==> src/rtl/mesh_endpoint_if.sv <==
// Bundles the mesh link and host-side handshake signals of a mesh terminal.
// The slave view belongs to the endpoint; the master view drives it.
interface mesh_endpoint_if #(
    parameter int pckg_sz = 40
);
    // Mesh side
    logic               pndng_i_in;
    logic [pckg_sz-1:0] data_out_i_in;
    logic               popin;
    logic               pndng;
    logic [pckg_sz-1:0] data_out;
    logic               pop;

    // Host transmit side
    logic                tx_valid;
    logic                tx_ready;
    logic [3:0]          tx_row;
    logic [3:0]          tx_col;
    logic                tx_mode;
    logic [pckg_sz-18:0] tx_payload;

    // Host receive side
    logic               rx_valid;
    logic [pckg_sz-1:0] rx_data;
    logic               rx_misroute;
    logic               rx_ready;

    modport slave (
        output pndng_i_in, data_out_i_in, pop,
        input  popin, pndng, data_out,
        input  tx_valid, tx_row, tx_col, tx_mode, tx_payload,
        output tx_ready,
        output rx_valid, rx_data, rx_misroute,
        input  rx_ready
    );

    modport master (
        input  pndng_i_in, data_out_i_in, pop,
        output popin, pndng, data_out,
        output tx_valid, tx_row, tx_col, tx_mode, tx_payload,
        input  tx_ready,
        input  rx_valid, rx_data, rx_misroute,
        output rx_ready
    );
endinterface

==> src/rtl/mesh_endpoint.sv <==
// Mesh terminal endpoint: formats host packets into a TX FIFO offered to the
// mesh, and pulls mesh packets one at a time into a single-entry RX holding
// register with address checking and saturating traffic counters.
module mesh_endpoint #(
    parameter int pckg_sz    = 40,
    parameter int fifo_depth = 4,
    parameter int ROW_ID     = 0,
    parameter int COL_ID     = 1
) (
    input  logic                 clk,
    input  logic                 reset,
    mesh_endpoint_if.slave       bus,
    output logic [15:0]          tx_count,
    output logic [15:0]          rx_count,
    output logic [15:0]          rx_err
);

    localparam int PTR_W = (fifo_depth > 1) ? $clog2(fifo_depth) : 1;
    localparam int CNT_W = $clog2(fifo_depth + 1);
    localparam logic [7:0] MY_ADDR = {ROW_ID[3:0], COL_ID[3:0]};

    typedef enum logic {
        RX_IDLE,
        RX_FULL
    } rx_state_t;

    // Saturating 16-bit increment shared by all traffic counters.
    function automatic logic [15:0] sat_inc(input logic [15:0] v);
        return (v == 16'hFFFF) ? v : v + 16'd1;
    endfunction

    // Pointer advance with wrap at fifo_depth (depth need not be a power of 2).
    function automatic logic [PTR_W-1:0] ptr_next(input logic [PTR_W-1:0] p);
        return (p == PTR_W'(fifo_depth - 1)) ? '0 : p + PTR_W'(1);
    endfunction

    // ---------------- TX FIFO ----------------
    logic [pckg_sz-1:0] mem_q [fifo_depth];
    logic [PTR_W-1:0]   wr_ptr_q, wr_ptr_d;
    logic [PTR_W-1:0]   rd_ptr_q, rd_ptr_d;
    logic [CNT_W-1:0]   cnt_q, cnt_d;
    logic               full, empty, push, tx_pop;
    logic [pckg_sz-1:0] tx_pkt;

    assign full   = (cnt_q == CNT_W'(fifo_depth));
    assign empty  = (cnt_q == '0);
    assign push   = bus.tx_valid && !full;
    assign tx_pop = bus.popin && !empty;
    assign tx_pkt = {8'h00, bus.tx_row, bus.tx_col, bus.tx_mode, bus.tx_payload};

    assign bus.tx_ready      = !full;
    assign bus.pndng_i_in    = !empty;
    assign bus.data_out_i_in = mem_q[rd_ptr_q];

    // Next FIFO pointers and occupancy from the push/pop pair.
    always_comb begin
        wr_ptr_d = wr_ptr_q;
        rd_ptr_d = rd_ptr_q;
        cnt_d    = cnt_q;
        if (push)
            wr_ptr_d = ptr_next(wr_ptr_q);
        if (tx_pop)
            rd_ptr_d = ptr_next(rd_ptr_q);
        case ({push, tx_pop})
            2'b10:   cnt_d = cnt_q + CNT_W'(1);
            2'b01:   cnt_d = cnt_q - CNT_W'(1);
            default: cnt_d = cnt_q;
        endcase
    end

    // FIFO control state; reset empties the queue.
    always_ff @(posedge clk or negedge reset) begin
        if (!reset) begin
            wr_ptr_q <= '0;
            rd_ptr_q <= '0;
            cnt_q    <= '0;
        end else begin
            wr_ptr_q <= wr_ptr_d;
            rd_ptr_q <= rd_ptr_d;
            cnt_q    <= cnt_d;
        end
    end

    // FIFO storage; contents are meaningless while empty, so no reset.
    always_ff @(posedge clk) begin
        if (push)
            mem_q[wr_ptr_q] <= tx_pkt;
    end

    // ---------------- RX holding register ----------------
    rx_state_t          state_q, state_d;
    logic [pckg_sz-1:0] rx_data_q;
    logic               mis_q;
    logic               capture;
    logic               mis_now;

    assign mis_now = (bus.data_out[pckg_sz-9:pckg_sz-16] != MY_ADDR);

    // RX next state; pop is gated by reset so it drops immediately.
    always_comb begin
        state_d = state_q;
        capture = 1'b0;
        case (state_q)
            RX_IDLE: begin
                capture = bus.pndng && reset;
                if (bus.pndng)
                    state_d = RX_FULL;
            end
            RX_FULL: begin
                if (bus.rx_ready)
                    state_d = RX_IDLE;
            end
            default: state_d = RX_IDLE;
        endcase
    end

    assign bus.pop         = capture;
    assign bus.rx_valid    = (state_q == RX_FULL);
    assign bus.rx_data     = rx_data_q;
    assign bus.rx_misroute = (state_q == RX_FULL) && mis_q;

    // RX state, captured packet and its misroute flag.
    always_ff @(posedge clk or negedge reset) begin
        if (!reset) begin
            state_q   <= RX_IDLE;
            rx_data_q <= '0;
            mis_q     <= 1'b0;
        end else begin
            state_q <= state_d;
            if (capture) begin
                rx_data_q <= bus.data_out;
                mis_q     <= mis_now;
            end
        end
    end

    // ---------------- Counters ----------------
    logic [15:0] tx_count_q, rx_count_q, rx_err_q;

    // Saturating traffic counters.
    always_ff @(posedge clk or negedge reset) begin
        if (!reset) begin
            tx_count_q <= '0;
            rx_count_q <= '0;
            rx_err_q   <= '0;
        end else begin
            if (tx_pop)
                tx_count_q <= sat_inc(tx_count_q);
            if (capture)
                rx_count_q <= sat_inc(rx_count_q);
            if (capture && mis_now)
                rx_err_q <= sat_inc(rx_err_q);
        end
    end

    assign tx_count = tx_count_q;
    assign rx_count = rx_count_q;
    assign rx_err   = rx_err_q;

endmodule

==> src/flat_wrapper.sv <==
// flat-port wrapper written by rule: the top's interface ports become plain ports
module mesh_endpoint_flat 
#(
    parameter int pckg_sz    = 40,
    parameter int fifo_depth = 4,
    parameter int ROW_ID     = 0,
    parameter int COL_ID     = 1
)
  (clk, reset, tx_count, rx_count, rx_err, bus_pndng_i_in, bus_data_out_i_in, bus_pop, bus_popin, bus_pndng, bus_data_out, bus_tx_valid, bus_tx_row, bus_tx_col, bus_tx_mode, bus_tx_payload, bus_tx_ready, bus_rx_valid, bus_rx_data, bus_rx_misroute, bus_rx_ready);
  mesh_endpoint_if #(.pckg_sz(pckg_sz)) bus_i ();
  input  logic clk;
  input  logic reset;
  output logic [15:0] tx_count;
  output logic [15:0] rx_count;
  output logic [15:0] rx_err;
  output wire logic [$bits(bus_i.pndng_i_in)-1:0] bus_pndng_i_in;
  output wire logic [$bits(bus_i.data_out_i_in)-1:0] bus_data_out_i_in;
  output wire logic [$bits(bus_i.pop)-1:0] bus_pop;
  input wire logic [$bits(bus_i.popin)-1:0] bus_popin;
  input wire logic [$bits(bus_i.pndng)-1:0] bus_pndng;
  input wire logic [$bits(bus_i.data_out)-1:0] bus_data_out;
  input wire logic [$bits(bus_i.tx_valid)-1:0] bus_tx_valid;
  input wire logic [$bits(bus_i.tx_row)-1:0] bus_tx_row;
  input wire logic [$bits(bus_i.tx_col)-1:0] bus_tx_col;
  input wire logic [$bits(bus_i.tx_mode)-1:0] bus_tx_mode;
  input wire logic [$bits(bus_i.tx_payload)-1:0] bus_tx_payload;
  output wire logic [$bits(bus_i.tx_ready)-1:0] bus_tx_ready;
  output wire logic [$bits(bus_i.rx_valid)-1:0] bus_rx_valid;
  output wire logic [$bits(bus_i.rx_data)-1:0] bus_rx_data;
  output wire logic [$bits(bus_i.rx_misroute)-1:0] bus_rx_misroute;
  input wire logic [$bits(bus_i.rx_ready)-1:0] bus_rx_ready;
  assign bus_pndng_i_in = bus_i.pndng_i_in;
  assign bus_data_out_i_in = bus_i.data_out_i_in;
  assign bus_pop = bus_i.pop;
  assign bus_i.popin = bus_popin;
  assign bus_i.pndng = bus_pndng;
  assign bus_i.data_out = bus_data_out;
  assign bus_i.tx_valid = bus_tx_valid;
  assign bus_i.tx_row = bus_tx_row;
  assign bus_i.tx_col = bus_tx_col;
  assign bus_i.tx_mode = bus_tx_mode;
  assign bus_i.tx_payload = bus_tx_payload;
  assign bus_tx_ready = bus_i.tx_ready;
  assign bus_rx_valid = bus_i.rx_valid;
  assign bus_rx_data = bus_i.rx_data;
  assign bus_rx_misroute = bus_i.rx_misroute;
  assign bus_i.rx_ready = bus_rx_ready;
  mesh_endpoint #(.pckg_sz(pckg_sz), .fifo_depth(fifo_depth), .ROW_ID(ROW_ID), .COL_ID(COL_ID)) u_core (.clk(clk), .reset(reset), .bus(bus_i), .tx_count(tx_count), .rx_count(rx_count), .rx_err(rx_err));
endmodule
==> config.mk <==
export PLATFORM = ihp-sg13g2
export DESIGN_NAME = mesh_endpoint_flat
export DESIGN_NICKNAME = d
export VERILOG_FILES = /design/src/rtl/mesh_endpoint_if.sv /design/src/rtl/mesh_endpoint.sv /design/src/flat_wrapper.sv
export SDC_FILE = /design/constraint.sdc
export NUM_CORES = 1
export LEC_CHECK = 0
export BUFFER_PORTS_ARGS = -buffer_cell sg13g2_buf_2
export CELL_PAD_IN_SITES_DETAIL_PLACEMENT = 1
export CELL_PAD_IN_SITES_GLOBAL_PLACEMENT = 1
export CORE_UTILIZATION = 50
export DETAILED_ROUTE_END_ITERATION = 8
export PLACE_DENSITY = 0.95
export SETUP_SLACK_MARGIN = 0.2
export SLEW_MARGIN = 10
export SYNTH_ARGS = -nofsm -noshare
export SYNTH_HDL_FRONTEND = slang
export SYNTH_SLANG_ARGS = --single-unit
==> constraint.sdc <==
create_clock -name clk -period 2 [get_ports clk]
set_input_delay 0.4 -clock clk [delete_from_list [all_inputs] [get_ports clk]]
set_output_delay 0.4 -clock clk [all_outputs]
set_load 0.1 [all_outputs]
==> After elaboration in Yosys (flattened, before gate mapping) <==
Memory sizes are Yosys's and may differ from the RTL's.
Index checks and enable logic that the tools add are counted.
{ "word_totals": {"input_bits": 78, "elab_cells": 51, "register_bits": 97, "out_inout_bits": 133, "mem_count": 1, "ram_bits": 128} }
{ "classes": {"n_bitwise": 4, "reduce_logical": 12, "n_eq_ne": 9, "n_mux": 9, "add_sub_neg": 7} }
{ "memory_table": {"columns": ["name", "depth", "width", "rd", "rd_ports_with_merged_regs", "write_ports", "line", "rtl"], "rows": [
  ["u_core.mem_q", 4, 32, 1, 0, 1, "mesh_endpoint.sv:38", "logic [pckg_sz-1:0] mem_q [fifo_depth];"]
]} }
{ "ops": {"columns": ["operator", "count"], "rows": [
  ["16-bit by 1-bit adder with 16-bit output, second input constant", 3],
  ["16-bit == test, second input constant", 3],
  ["8-bit by 1-bit != test with 1-bit output, second input constant", 1],
  ["2-bit == test, second input constant", 3],
  ["3-bit case mux with 2 select lines", 1],
  ["2-bit AND reduction", 3],
  ["1-bit logical AND", 5],
  ["1-bit 2-to-1 mux", 5],
  ["2-bit by 1-bit adder with 2-bit output, second input constant", 2],
  ["2-bit 2-to-1 mux", 2],
  ["1-bit inverter", 4],
  ["3-bit by 1-bit adder with 3-bit output, second input constant", 1],
  ["3-bit == test, second input constant", 1],
  ["3-bit logical NOT", 1],
  ["3-bit by 1-bit subtractor with 3-bit output, second input constant", 1],
  ["2-bit by 1-bit == test with 1-bit output, second input constant", 1],
  ["1-bit logical NOT", 2],
  ["1-bit case mux with 2 select lines", 1],
  ["2-bit nonzero test", 1]
]} }

==> Depth between registers and ports, before layout <==
Gate-level depths: netlist (run 1).
{ "depth": {"ltp_word": 5, "ltp_mapped": 8, "ltp_nobuf": 5} }

==> Least setup slack after synthesis (run 1) <==
No wires, ideal clock.
{ "synth_path": {"path_kind": "reg2out", "from": "register u_core.rd_ptr_q[0]", "to": "output bus_data_out_i_in[10]", "slack_ps": 468, "n_path_buf": 2, "stages_incl_launch_ff": 4, "required_ps": 1600, "arrival_ps": 1132, "cell_sequence": "dfrbpq_1 > buf_1 > buf_2 > mux4_1"} }
{ "synth_between": {"elab_chain_len": 1} }
{ "synth_rtl": {"columns": ["item", "line", "rtl"], "rows": [
  ["start: declaration", "mesh_endpoint.sv:40", "logic [PTR_W-1:0] rd_ptr_q, rd_ptr_d;"],
  ["start signal: assignment", "mesh_endpoint.sv:79", "rd_ptr_q <= rd_ptr_d;"],
  ["memory read 4 x 32 bit", null, null],
  ["end: declaration", "flat_wrapper.sv:17", "output wire logic [$bits(bus_i.data_out_i_in)-1:0] bus_data_out_i_in;"]
]} }
Every way passes these cells.

==> Final worst setup path (run 1) <==
{ "layout_path": {"from": "register u_core.rd_ptr_q[0]", "to": "output bus_data_out_i_in[19]"} }
The elaborated chain is that of the path after synthesis.

==> run_results.csv, run 1 <==
group,metric,value,unit
setup_path,crit_path_end_kind,"output port",
synthesis,yosysTopAreaCellShare,61.46,%
timing,drv_fanout,0,
final_layout,diodes,0,
global_route,grt_pass1_wl,57530,µm
drt,wl,38640,µm
global_route,grt_max_degree,9,
timing,period_share,84.19,%
min_path,holdCritPathClass,"flop to flop",
setup_path,worstPathRequired,1.60,ns
timing,rsz0062_at_grt,"no",
pwr,p_leak,859.3,nW
placed_design,detailed_place_hpwl,28410,µm
placed_design,postPlaceCellArea,20770,µm²
synthesis,synth-seq-cells,225,
setup_path,crit_start,"u_core.rd_ptr_q[0]",
timing,min_period,1.684,ns
synthesis,synth_flop_cell,"dfrbpq_1",
setup_path,cp_slowest_cell,"dfrbpq_2",
drt,drt.antenna.violating_nets,0,
synthesis,synth_most_common_cell,"dfrbpq_1",
final_layout,fin_nets,1137,
setup_path,timing.rr.start,"u_core.rx_err[8]",
floorplanning,die_y,224.4,µm
clock_network,clkTransAtPathRegs,0.02,ns
placed_design,place_congestion,0.5688,
timing,relSlewSlack,82.77,%
floorplanning,design.die.area,50350,µm²
timing,setup_violations,0,
clock_network,clockBufferDepth,3,
job,maxCapViolations,0,
clock_network,cts_tree,"built",
floorplanning,n_tap_cell,0,
timing,clock_skew,0.01027,ns
drt,via_per_inst,6.089,
timing,maxSlewViolCount,0,
drt,first_pass_iters,4,
drt,via_count,6467,
floorplanning,start_util,51.20,%
final_layout,register_area,11030,µm²
floorplanning,core,35030,µm²
synthesis,syn_area,17940,µm²
floorplanning,die_x,224.4,µm
timing,setup_tns,0,ns
floorplanning,rows,49,
drt,drt-initial-drc-count,312,
global_route,grt_pass1_vias,7224,
final_layout,multi_input_area,6316,µm²
synthesis,ys_seq_area_share,61.46,%
synthesis,yosysWarningCount,1,
pwr,power.density,937.7,nW/µm²
synthesis,avgSynthCellArea,26.73,µm²
clock_network,cts_buffers,38,
setup_path,path_cells,"buf_4 > mux4_1 > buf_2",
final_layout,stdcell_area,22510,µm²
setup_path,critical_path.max_stage_delay,0.28,ns
global_route,antenna_found_initial,0,
synthesis,synth_top_cell_by_area,"dfrbpq_1",
synthesis,synthTopCellsByCount,"dfrbpq_1 (225), mux2_1 (173), mux4_1 (32), nor2_1 (21), buf_1 (19)",
timing,clock.fmax,0.5939,GHz
final_layout,final_core_util,64.25,%
final_layout,area_growth,25.48,%
final_layout,finalNonFillerCells,1062,
clock_network,cts-htree-levels,3,
drt,drcViolationCount,0,
timing,worst_hold_slack,0.2903,ns
clock_network,cts_root_buf,"buf_8",
timing,hold_viol_final,0,
setup_path,cp_max_fo,8,
final_layout,drive_above_1_share,25.99,%
drt,avgRoutedWirePerCell,36.38,µm
setup_path,critPathArrivalTime,1.28,ns
floorplanning,io_pins,211,
clock_network,cts_sinks,225,
pwr,ir_worst_vdd,13.17,mV
placed_design,post-place-cells,1019,
clock_network,insertion_delay,0.29,ns
placed_design,place.port_buffers,202,
synthesis,yosys.cell_types.count,36,
global_route,grt_usage,9.998,%
setup_path,critPathKind,"flop to output port",
synthesis,syn_inst,671,
min_path,hp-start,"u_core.rx_count[13]",
outcome,status,"complete, no violations",
setup_path,start_kind,"flop",
final_layout,fillers,1927,
synthesis,synth_area_leaders,"dfrbpq_1 (61%), mux2_1 (18%), mux4_1 (6.8%)",
global_route,grt_overflow_total,0,
timing,worst_slew_pin_slew,0.4321,ns
[state kept, by name, summed over array words and instances (netlist names)]
signal / count
u_core.bus.rx_data: 40
u_core.bus.rx_valid: 1
u_core.cnt_q: 3
u_core.mem_q: 128
u_core.mis_q: 1
u_core.rd_ptr_q: 2
u_core.rx_count: 16
u_core.rx_err: 16
u_core.tx_count: 16
u_core.wr_ptr_q: 2
[cell type report]
| type | instances | share of cell area (%) |
|---|---|---|
| clock inverters | 1 | 0.02419 |
| tie cells | 136 | 4.386 |
| repair buffers | 258 | 10.65 |
| multi-input cells | 389 | 28.06 |
| flip-flops and latches | 225 | 48.99 |
| inverters | 11 | 0.2902 |
| clock buffers | 42 | 7.594 |
[final timing paths]
kind,cells after the start,slack (ns),end
max in group asynchronous,4,0.89,u_core.tx_count[3]
worst max register to register,7,0.38,u_core.rx_err[4]
min in group asynchronous,2,0.50,u_core.bus.rx_valid
worst max-delay path,3,0.32,bus_data_out_i_in[19]
worst min register to register,1,0.29,u_core.rx_count[13]
worst min-delay path,1,0.29,u_core.rx_count[13]
[critical path: cells and delay by family (launching register included)]
kind / cells / cell delay (ns)
buf+inv: 2 / 0.43
flops: 1 / 0.28
mux: 1 / 0.28
[cell families (layout without fill, tap and decap cells)]
| family | Yosys count | after routing | synth area share, % |
|---|---|---|---|
| buffers and inverters | 55 | 312 | 3.247 |
| AOI/OAI and AO/OA | 25 | 25 | 1.396 |
| other | 2 | 136 | 0.08093 |
| and+or+nand+nor | 127 | 127 | 6.930 |
| DFF | 225 | 225 | 61.46 |
| xor gates and xnor gates | 32 | 32 | 2.590 |
| muxes | 205 | 205 | 24.30 |
[per-layer routing]
metal / up-vias / global-route usage, % / wire, µm
Metal5: - / 0 / 0
Metal4: 0 / 0.2082 / 855
Metal3: 99 / 13.73 / 14990
Metal2: 3110 / 27.66 / 22790
Metal1: 3258 / - / -
[placed cells by master, fill, tap and decap left out, drive strengths merged, types with 8 or more instances in the layout]
cell type,n
a21oi,17
and2,9
buf,300
dfrbpq,225
inv,12
mux2,173
mux4,32
nand2,19
nand2b,8
nand3,14
nand4,12
nor2,24
or2,8
tiehi,128
tielo,8
xnor2,18
xor2,14
[through the flow]
stage | total power [mW] | worst slack [ns]
after global routing | 21.75 | 0.2175
after floorplan | 15.32 | 0.4679
after global placement | 16.79 | 0.4101
final | 21.10 | 0.3163
after detailed placement | 17.00 | 0.3739
after CTS | 21.20 | 0.2121
[timing repair]
item                                    4_1_cts  5_1_grt
resized for setup                             5        3
pin swaps                                     0        0
setup buffers                                 0        0
gates cloned                                  0        0
hold buffers                                  0        0
endpoints found under the setup margin       27       18
[where the power goes]
group          switching [mW]  total [mW]  internal, mW
sequential              0.830        9.32          8.49
combinational            5.11        7.70          2.59
clock                    1.36        4.08          2.72
(Power assumes the default switching activity.)
==> run 2, diff against run 1 <==
Settings changed: ABC_AREA from default to 1, CORE_UTILIZATION 50 to 44, PLACE_DENSITY 0.95 to 0.93.
Clock period 2 ns to 1.6 ns, I/O delays scaled along.
==> run 2 against run 1 <==
The run now ends with negative setup slack unresolved. Worst setup slack got worse by 0.62 ns. Largest power group is now combinational cells. Register-to-register slack worse by 0.69 ns. Hold slack worse by 0.073 ns. Sequential cell count stayed put. Sequential power grew 23%. Critical path type is now flop to flop. Critical endpoint is now u_core.tx_count[6]. Cell area up 26%. Synthesized cell count is 62% higher. Count of clock-buffer cells in the layout unchanged.
==> run_results.csv, run 2 <==
group,metric,value,unit
timing,relSlewSlack,86.86,%
timing,rsz0062_at_grt,"yes",
synthesis,syn_area,18700,µm²
final_layout,multi_input_area,7455,µm²
synthesis,synth_top_cell_by_area,"dfrbpq_1",
placed_design,place.port_buffers,202,
floorplanning,n_tap_cell,0,
pwr,p_switching,11.27,mW
final_layout,final_common_cell,"buf_2",
synthesis,synth_compound_area_share,12.19,%
floorplanning,die_y,241.2,µm
clock_network,cts-htree-levels,3,
setup_path,worstPathRequired,1.79,ns
outcome,violations,"negative setup slack",
synthesis,yosys.cell_types.count,29,
synthesis,synth-seq-cells,225,
global_route,grt_overflow_total,0,
final_layout,fin_nets,1784,
floorplanning,design.die.area,58160,µm²
synthesis,synth_area_leaders,"dfrbpq_1 (59%), nand2_1 (11%), o21ai_1 (6.6%)",
placed_design,place_congestion,0.5014,
min_path,holdCritPathClass,"input pin to flop",
timing,clock_skew,0.01743,ns
pwr,seqPwrFrac,37.1,%
setup_path,crit_path_end_kind,"flop",
floorplanning,die_x,241.2,µm
final_layout,final_cell_mix,"buf_2 (222), dfrbpq_1 (207), buf_1 (205), nand2_1 (179), o21ai_1 (136)",
floorplanning,io_pins,211,
timing,setup_tns,-9.271,ns
timing,period_share,119.3,%
clock_network,clockBufferDepth,3,
clock_network,clkTransAtPathRegs,0.03,ns
synthesis,ys_seq_area_share,58.94,%
clock_network,cts_tree,"built",
clock_network,insertion_delay,0.31,ns
setup_path,crit_top_cell,"buf_1",
clock_network,cts_buffers,38,
final_layout,finalNonFillerCells,1709,
clock_network,holdBufCountCts,0,
setup_path,critPathKind,"flop to flop",
clock_network,cts_root_buf,"buf_8",
pwr,power_frac_comb,45.5,%
pwr,power.density,1085,nW/µm²
placed_design,post-place-cells,1482,
final_layout,largest_register_ffs,128,
synthesis,yosysTopAreaCellShare,58.94,%
setup_path,start_kind,"flop",
setup_path,critPathArrivalTime,2.09,ns
timing,hold_viol_final,0,
global_route,grt_max_degree,9,
placed_design,detailed_place_hpwl,33720,µm
setup_path,worst-path-buf-inv,12,
pwr,clkPwrFrac,17.3,%
synthesis,synth_most_common_cell,"nand2_1",
final_layout,stdcell_area,28440,µm²
drt,first_pass_iters,4,
floorplanning,rows,54,
pwr,p_int,19.59,mW
drt,wl,68240,µm
timing,setup_violations,50,
global_route,antenna_found_initial,0,
pwr,ir_worst_vdd,13.16,mV
global_route,grt_pass1_wl,87830,µm
synthesis,synthTopCellsByCount,"nand2_1 (281), dfrbpq_1 (225), o21ai_1 (136), a21oi_1 (73), buf_1 (68)",
drt,drt.antenna.violating_nets,0,
global_route,grt_usage,13.38,%
pwr,p_leak,911.1,nW
final_layout,area_growth,52.06,%
drt,drcViolationCount,0,
setup_path,critPathTopFamily,"buffers and inverters",
synthesis,syn_inst,1084,
final_layout,drive_above_1_share,34.11,%
timing,worst_slew_pin_slew,0.3295,ns
final_layout,regMostFlops,"u_core.mem_q",
synthesis,synth_comb_area_leader,"simple AND/OR/NAND/NOR gates",
final_layout,diodes,0,
setup_path,path_cells,"nand2_2 > nor2b_2 > nand2_2 > nor2b_2 > nand2_2 > buf_1 > buf_1 > buf_1 > buf_1 > buf_1 > buf_1 > buf_1 > buf_1 > buf_1 > buf_1 > buf_1 > buf_2 > xnor2_1 > nand3_1 > nand2_2",
timing,min_period,1.908,ns
placed_design,postPlaceCellArea,23790,µm²
timing,maxSlewViolCount,0,
final_layout,register_area,11060,µm²
synthesis,avgSynthCellArea,17.25,µm²
job,maxCapViolations,0,
synthesis,synthMuxAreaShare,3.784,%
floorplanning,core,41930,µm²
synthesis,synth_flop_cell,"dfrbpq_1",
synthesis,synthSimpleGateAreaFrac,17.02,%
setup_path,critical_path.max_stage_delay,0.20,ns
pwr,sw_frac_of_total,36.52,%
timing,setup_ws,-0.3081,ns
drt,drt-initial-drc-count,1154,
clock_network,cts_sinks,225,
synthesis,yosysWarningCount,1,
global_route,grt_pass1_vias,10710,
timing,clock.fmax,0.5241,GHz
drt,avgRoutedWirePerCell,39.93,µm
final_layout,fillers,2536,
setup_path,cp_slowest_cell,"dfrbpq_2",
timing,drv_fanout,0,
setup_path,cp_max_fo,2,
floorplanning,start_util,44.60,%
synthesis,synth_xor_area_share,2.794,%
outcome,status,"complete, but fails checks",
drt,via_per_inst,6.644,
drt,via_count,11350,
run 2: cell count changes after synthesis, moves of 49 or more:
cell and delta:
nand2_1 +263, buf_1 +49, o21ai_1 +133, a21oi_1 +57
mux2_1 -134, nand3_1 +51
run 2: power by group through the flow:
stage	Clock, mW	Sequential, mW	Combinational (mW)
2_1_floorplan	0	12.4	5.91
3_3_place_gp	0	11.1	11.2
6_report	5.35	11.5	14.1
4_1_cts	5.16	11.2	12.3
5_1_grt	5.55	11.6	14.6
3_5_place_dp	0	11.2	11.5
run 2: final cells by class:
type                    instances  share of cell area (%)
clock buffers                  42                   6.010
clock inverters                 1                 0.01914
inverters                      58                   1.231
multi-input cells             721                   26.22
flip-flops and latches        225                   38.88
tie cells                     136                   3.471
repair buffers                526                   24.18
run 2: what timing repair did:
item                       CTS  global route
setup buffers              138            46
gates cloned                 0             0
setup endpoints to repair   85           127
gates resized for setup     85           147
pin swaps                   54            76
run 2: worst paths after layout:
path	from	end	slack, ns	cells after the start
max	u_core.tx_count[0]	u_core.tx_count[6]	-0.31	20
min	bus_data_out[34]	u_core.bus.rx_data[34]	0.22	2
max reg2reg	u_core.tx_count[0]	u_core.tx_count[6]	-0.31	20
min reg2reg	u_core.mem_q[0][18]	u_core.mem_q[0][18]	0.30	2
max in group asynchronous	reset	u_core.rx_err[13]	0.55	4
min in group asynchronous	reset	u_core.bus.rx_data[12]	0.50	2
run 2: stage by stage:
stage                     util [%]  hold WS [ns]  setup slack (ns)  power (mW)
after floorplan                  -        0.2676           -0.2423       18.27
after global placement       56.73        0.2737           0.07471       22.35
after detailed placement     56.73        0.2812           -0.1053       22.73
after CTS                    64.34        0.1978           0.03190       28.63
after global routing         67.81        0.1782           -0.3707       31.75
final                        67.81        0.2177           -0.3081       30.86
run 2: cell families after synthesis:
family,count (synthesis)
flops,225
other cells,2
mux,39
buf+inv,136
simple gates,402
compound gates,244
xor+xnor,36
run 2: per-layer routing:
metal / vias up / global-route usage [%] / routed length [µm]
Metal2: 5708 / 38.75 / 39280
Metal3: 740 / 15.95 / 22390
Metal1: 4896 / - / -
Metal5: - / 0 / 61
Metal4: 10 / 1.512 / 6511
